<file path="config.mk">
export PLATFORM = ihp-sg13g2
export DESIGN_NAME = prediction_controller_flat
export DESIGN_NICKNAME = d
export VERILOG_FILES = /design/src/rtl/nn_pkg.sv /design/src/rtl/prediction_controller_if.sv /design/src/rtl/argmax_accum.sv /design/src/rtl/prediction_controller.sv /design/src/flat_wrapper.sv
export SDC_FILE = /design/constraint.sdc
export NUM_CORES = 1
export LEC_CHECK = 0
export BUFFER_PORTS_ARGS = -buffer_cell sg13g2_buf_2
export CAP_MARGIN = 20
export CORE_UTILIZATION = 60
export CTS_BUF_LIST = sg13g2_buf_2
export DETAILED_ROUTE_END_ITERATION = 8
export PLACE_DENSITY = 0.95
export SLEW_MARGIN = 15
export SYNTH_ARGS = -nofsm -noshare
export SYNTH_HDL_FRONTEND = slang
export SYNTH_HIERARCHICAL = 1
export SYNTH_SLANG_ARGS = --single-unit
</file>
<file path="constraint.sdc">
create_clock -name clk -period 3.96 [get_ports clk]
set_clock_uncertainty 0.2 [all_clocks]
set_input_delay 0.198 -clock clk [delete_from_list [all_inputs] [get_ports clk]]
set_output_delay 0.198 -clock clk [all_outputs]
set_load 0.01 [all_outputs]
</file>
<file path="src/rtl/nn_pkg.sv">
// Shared types and default sizes for the classification back end.
package nn_pkg;

    localparam int CLASSES_DEF = 10;
    localparam int SCORE_W_DEF = 8;
    localparam int IDX_W_DEF   = 8;
    localparam int CNT_W_DEF   = 16;

    typedef enum logic [1:0] {
        IDLE  = 2'd0,
        READ  = 2'd1,
        DRAIN = 2'd2,
        DONE  = 2'd3
    } pred_state_t;

    typedef logic [SCORE_W_DEF-1:0] score_t;

endpackage

</file>
<file path="src/rtl/prediction_controller_if.sv">
// Result-buffer read port plus the prediction valid/ready output.
interface prediction_controller_if #(
    parameter int SCORE_W = nn_pkg::SCORE_W_DEF,
    parameter int IDX_W   = nn_pkg::IDX_W_DEF
) ();

    logic               rd_en;
    logic [IDX_W-1:0]   rd_addr;
    logic [SCORE_W-1:0] rd_data;
    logic               pred_valid;
    logic               pred_ready;
    logic [IDX_W-1:0]   pred_class;
    logic [SCORE_W-1:0] pred_score;

    modport master (
        output rd_en, rd_addr, pred_valid, pred_class, pred_score,
        input  rd_data, pred_ready
    );

    modport slave (
        input  rd_en, rd_addr, pred_valid, pred_class, pred_score,
        output rd_data, pred_ready
    );

endinterface

</file>
<file path="src/rtl/argmax_accum.sv">
// Running argmax over a stream of tagged scores. The first element of a
// pass loads unconditionally; later elements win only on a strictly greater
// score, so ties resolve to the lowest index.
module argmax_accum #(
    parameter int SCORE_W = 8,
    parameter int IDX_W   = 8
) (
    input  logic               clk,
    input  logic               rst_n,
    input  logic               clr_first,
    input  logic               data_valid,
    input  logic [SCORE_W-1:0] data,
    input  logic [IDX_W-1:0]   idx,
    output logic [SCORE_W-1:0] max,
    output logic [IDX_W-1:0]   max_idx
);

    logic [SCORE_W-1:0] max_q, max_d;
    logic [IDX_W-1:0]   idx_q, idx_d;

    // Single shared comparator: take the new element on first-of-pass or strict win.
    always_comb begin
        max_d = max_q;
        idx_d = idx_q;
        if (data_valid && (clr_first || (data > max_q))) begin
            max_d = data;
            idx_d = idx;
        end
    end

    // Best-so-far registers.
    always_ff @(posedge clk or negedge rst_n) begin
        if (!rst_n) begin
            max_q <= '0;
            idx_q <= '0;
        end else begin
            max_q <= max_d;
            idx_q <= idx_d;
        end
    end

    assign max     = max_q;
    assign max_idx = idx_q;

endmodule

</file>
<file path="src/rtl/prediction_controller.sv">
// Walks the result buffer one class per cycle, keeps a running argmax and
// offers the winner on a valid/ready port. Counts accepted predictions.
module prediction_controller
    import nn_pkg::*;
#(
    parameter int CLASSES = CLASSES_DEF,
    parameter int SCORE_W = SCORE_W_DEF,
    parameter int IDX_W   = IDX_W_DEF,
    parameter int CNT_W   = CNT_W_DEF
) (
    input  logic                    clk,
    input  logic                    rst_n,
    input  logic                    start,
    output logic                    busy,
    output logic [CNT_W-1:0]        img_count,
    prediction_controller_if.master bus
);

    localparam logic [IDX_W-1:0] LAST_IDX = IDX_W'(CLASSES - 1);

    pred_state_t        state_q, state_d;
    logic [IDX_W-1:0]   addr_q, addr_d;
    logic [CNT_W-1:0]   cnt_q, cnt_d;

    // One-stage tag that lines the address up with the buffer's read data.
    logic               tag_vld_q;
    logic [IDX_W-1:0]   tag_idx_q;

    logic               rd_en;
    logic               hs;
    logic [SCORE_W-1:0] acc_max;
    logic [IDX_W-1:0]   acc_idx;

    assign rd_en = (state_q == READ);
    assign hs    = (state_q == DONE) && bus.pred_ready;

    // Next-state, address counter and completion counter.
    always_comb begin
        state_d = state_q;
        addr_d  = addr_q;
        cnt_d   = cnt_q;
        case (state_q)
            IDLE: begin
                if (start) begin
                    state_d = READ;
                    addr_d  = '0;
                end
            end
            READ: begin
                if (addr_q == LAST_IDX) begin
                    state_d = DRAIN;
                end else begin
                    addr_d = addr_q + IDX_W'(1);
                end
            end
            DRAIN: begin
                state_d = DONE;
            end
            DONE: begin
                if (hs) begin
                    cnt_d   = cnt_q + CNT_W'(1);
                    state_d = IDLE;
                end
            end
            default: state_d = IDLE;
        endcase
    end

    // Control state registers.
    always_ff @(posedge clk or negedge rst_n) begin
        if (!rst_n) begin
            state_q <= IDLE;
            addr_q  <= '0;
            cnt_q   <= '0;
        end else begin
            state_q <= state_d;
            addr_q  <= addr_d;
            cnt_q   <= cnt_d;
        end
    end

    // Tag the outstanding read so the returning data knows its class index.
    always_ff @(posedge clk or negedge rst_n) begin
        if (!rst_n) begin
            tag_vld_q <= 1'b0;
            tag_idx_q <= '0;
        end else begin
            tag_vld_q <= rd_en;
            tag_idx_q <= addr_q;
        end
    end

    argmax_accum #(
        .SCORE_W (SCORE_W),
        .IDX_W   (IDX_W)
    ) u_argmax (
        .clk        (clk),
        .rst_n      (rst_n),
        .clr_first  (tag_idx_q == '0),
        .data_valid (tag_vld_q),
        .data       (bus.rd_data),
        .idx        (tag_idx_q),
        .max        (acc_max),
        .max_idx    (acc_idx)
    );

    // The accumulator is idle outside READ/DRAIN, so its registers double as
    // the held prediction through DONE and the following IDLE.
    assign bus.rd_en      = rd_en;
    assign bus.rd_addr    = addr_q;
    assign bus.pred_valid = (state_q == DONE);
    assign bus.pred_class = acc_idx;
    assign bus.pred_score = acc_max;
    assign busy           = (state_q != IDLE);
    assign img_count      = cnt_q;

endmodule

</file>
<file path="src/flat_wrapper.sv">
// flat-port wrapper written by rule: the top's interface ports become plain ports
module prediction_controller_flat import nn_pkg::*;
#(
    parameter int CLASSES = CLASSES_DEF,
    parameter int SCORE_W = SCORE_W_DEF,
    parameter int IDX_W   = IDX_W_DEF,
    parameter int CNT_W   = CNT_W_DEF
)
  (clk, rst_n, start, busy, img_count, bus_rd_en, bus_rd_addr, bus_pred_valid, bus_pred_class, bus_pred_score, bus_rd_data, bus_pred_ready);
  prediction_controller_if #(.SCORE_W(SCORE_W), .IDX_W(IDX_W)) bus_i ();
  input  logic clk;
  input  logic rst_n;
  input  logic start;
  output logic busy;
  output logic [CNT_W-1:0] img_count;
  output wire logic [$bits(bus_i.rd_en)-1:0] bus_rd_en;
  output wire logic [$bits(bus_i.rd_addr)-1:0] bus_rd_addr;
  output wire logic [$bits(bus_i.pred_valid)-1:0] bus_pred_valid;
  output wire logic [$bits(bus_i.pred_class)-1:0] bus_pred_class;
  output wire logic [$bits(bus_i.pred_score)-1:0] bus_pred_score;
  input wire logic [$bits(bus_i.rd_data)-1:0] bus_rd_data;
  input wire logic [$bits(bus_i.pred_ready)-1:0] bus_pred_ready;
  assign bus_rd_en = bus_i.rd_en;
  assign bus_rd_addr = bus_i.rd_addr;
  assign bus_pred_valid = bus_i.pred_valid;
  assign bus_pred_class = bus_i.pred_class;
  assign bus_pred_score = bus_i.pred_score;
  assign bus_i.rd_data = bus_rd_data;
  assign bus_i.pred_ready = bus_pred_ready;
  prediction_controller #(.CLASSES(CLASSES), .SCORE_W(SCORE_W), .IDX_W(IDX_W), .CNT_W(CNT_W)) u_core (.clk(clk), .rst_n(rst_n), .start(start), .busy(busy), .img_count(img_count), .bus(bus_i));
endmodule
</file>
==> impl_results.md <==
* Share of cells above drive strength 1 at 0.240
* Max cap viols at 0
* Placement row count at 22
* Crit Path Class: input pin to flip-flop
* Post-cts repair resize count at 0
* Routed WL at 6880 µm
* CP endpoint: u_core/u_argmax/max_idx[7]
* Core area at 0.00699 mm²
* Root buffer cell: buf_2
* Top post-synthesis cells by area: dfrbpq_1 (58%), xnor2_1 (6.8%), mux2_1 (6.3%)
* First-pass GRT wire length at 11100 µm
* WP data required at 3900 ps
* Final period utilization at 0.562
* Leakage at 0.153 µW
* Metal3 WL at 2700 µm
* Metal4 WL post-DR at 300 µm
* RSZ-0062 raised after global routing: no
* Area grow syn2layout at 19.1%
* FMAX at 450 MHz
* Synth Register Bits at 51
* Final Hold Viols at 0
* Clock-pin slew on the worst setup and hold paths at 70 ps
* Worst setup EP type: flip-flop
* Status: finished, final reports clean
* Post-synth cell types at 29
* Final Non-Filler Cells at 296
* Grt Metal4 use at 0.00601
* Setup TNS at 0 ps
* Worst R2R End: u_core/u_argmax/max_idx[7]
* Commonest non-fill, non-tap cells in the layout: buf_2 (63), dfrbpq_1 (51), xnor2_1 (20), inv_1 (17), mux2_1 (15)
* TritonCTS buffer count at 9
* Most used routing layer: Metal2
* I/O Pins at 55
* Sink Count at 51
* Routed Antenna Nets at 0
* Syn_area_per_cell at 20.7 µm²
* Pwr Total at 1790 µW
* Gpl congestion at 0.498
* Post-CTS Setup Bufs at 0
* Rel. slew slack at 0.855
* Least-Margin Pin Slew at 362 ps
* Post-Synthesis Cells at 208
* Max-fanout violation count at 0
* Via count at 1768
* Footprint of the multi-input gates at 0.00168 mm²
* Max Buffers Root-to-Sink at 2
* Arr. time, crit path at 2160 ps
* Post-Syn Area at 0.00430 mm²
* Post-synthesis sequential area ratio at 0.582
* Largest net degree at the start of global routing at 9
* N_taps at 0
* Die Ht at 120 µm
* Initial DRC Count at 129
* All-Layer GR Usage at 0.0695
* Die area at 0.0143 mm²
* Origin of the critical flop-to-flop path: u_core/u_argmax/max[5]
* Vias in the first global route at 1772
* Post-DP HPWL at 5420 µm
* Final setup violation count at 0
* N_diodes at 0
* Metal3 Use GR at 0.0958
* Drt drc at 0
* Critical Path Start: bus_rd_data[5]
* Grt ovf at 0
* Worst-case reg-to-reg path depth at 7
* Die Wd at 120 µm
* Initial antenna violation count at 0
* Placed cell count at 270
* Synthesized Nets at 220
* Routed WL per cell at 23.3 µm
* FILL cells at 292
* Worst reg2reg setup slack at 1870 ps
* CTS tree: done
* Startpoint types: input pin
* Reg area at 0.00250 mm²
* Port Buf Inserts at 54
* Syn. warnings at 5
* Fin. max-slew vios at 0
* Yosys top cell area share at 0.582
* Avg Vias per Cell at 5.97
* Crit Path Max Fanout at 8
* Minimum clock period at 2220 ps
* Power per cell area at 350 mW/mm²
* Metal2 Use GR at 0.188
* Wire length on Metal2 at 3890 µm
* Starting Density at 0.615
* DR pass1 iterations at 4
* Yosys top cell by area: dfrbpq_1
* Insertion delay to the later sink of the worst-skew pair at 250 ps
* Commonest non-fill, non-tap cell in the layout: buf_2
* H-tree levels at 3
* Min Hold Slack at 71.2 ps
* Final nets at 305
* VDD IR-drop max at 2.16 mV
* Min-delay worst type: flip-flop to flip-flop
[per-stage QoR]
step | utilization | setup WS, ps | instance area [µm²]
final | 0.732 | 1740 | 5120
after global routing | 0.732 | 1740 | 5120
after CTS | 0.732 | 1790 | 5120
after detailed placement | 0.689 | 1930 | 4810
after global placement | 0.689 | 2020 | 4810
after floorplan | - | 2350 | 4300
[power by group]
group / internal, µW / switching, µW
Combinational: 311 / 251
Sequential: 965 / 119
Clock: 48.9 / 97.2
[cell usage after synthesis]
library cell / instances
a21o_1: 2
a21oi_1: 3
a221oi_1: 3
a22oi_1: 4
and2_1: 7
and3_1: 1
and4_1: 1
buf_1: 1
buf_8: 2
dfrbpq_1: 51
inv_1: 12
mux2_1: 15
mux2_2: 5
nand2_1: 11
nand2b_1: 4
nand3_1: 8
nand3b_1: 3
nand4_1: 10
nor2_1: 14
nor2b_1: 4
nor3_1: 4
nor3_2: 2
nor4_1: 4
nor4_2: 1
o21ai_1: 9
or2_1: 1
or4_1: 2
xnor2_1: 20
xor2_1: 4
[kinds of logic after synthesis]
kind of cell / after synthesis / share of synthesized area
AO/OA/AOI/OAI: 21 / 0.0515
XOR/XNOR: 24 / 0.0811
buffers and inverters: 15 / 0.0279
flip-flops: 51 / 0.582
multiplexers: 20 / 0.0866
AND/OR/NAND/NOR: 77 / 0.171
[how the worst min path moves through the flow]
stage | startpoint | to | slack, ps | cells past startpoint
floorplan | u_core/bus.rd_addr[7] | u_core/tag_idx_q[7] | 50 | 0
global placement | u_core/bus.rd_addr[7] | u_core/tag_idx_q[7] | 50 | 0
detailed placement | u_core/bus.rd_addr[7] | u_core/tag_idx_q[7] | 50 | 0
CTS | u_core/bus.rd_addr[7] | u_core/tag_idx_q[7] | 70 | 0
global route | u_core/bus.rd_addr[7] | u_core/tag_idx_q[7] | 90 | 0
finish | u_core/bus.rd_addr[7] | u_core/tag_idx_q[7] | 70 | 0
[sequential cells by signal, indices dropped and copies added, names as in the netlist]
name / flops
u_core/img_count: 16
u_core/u_argmax/max: 8
u_core/u_argmax/max_idx: 8
u_core/state_q: 2
u_core/tag_vld_q: 1
u_core/tag_idx_q: 8
u_core/bus.rd_addr: 8
[worst max-delay path: stages]
cell	delay (ps)
dlygate4sd3_1	360
buf_2	100
xnor2_1	100
nand4_1	240
o21ai_1	200
nor4_1	120
nor3_2	330
buf_1	290
mux2_2	220
[area by class of cell]
| class | count | share of cell area |
|---|---|---|
| Inverter | 12 | 0.0128 |
| Sequential cell | 51 | 0.488 |
| Timing Repair Buffer | 77 | 0.150 |
| Clock inverter | 5 | 0.00532 |
| Multi-Input combinational cell | 142 | 0.328 |
| Clock buffer | 9 | 0.0160 |
[routing by layer]
layer | up-vias | share of wire
Metal3 | 59 | 0.39
Metal4 | 0 | 0.044
Metal2 | 769 | 0.56
Metal1 | 940 | -
Metal5 | - | 0
[repair_timing]
action,in CTS,in global routing
setup endpoints to repair,0,0
hold buffers,12,0
endpoints found under the hold margin,16,0
Note: power is estimated with default switching activity, not from simulation.
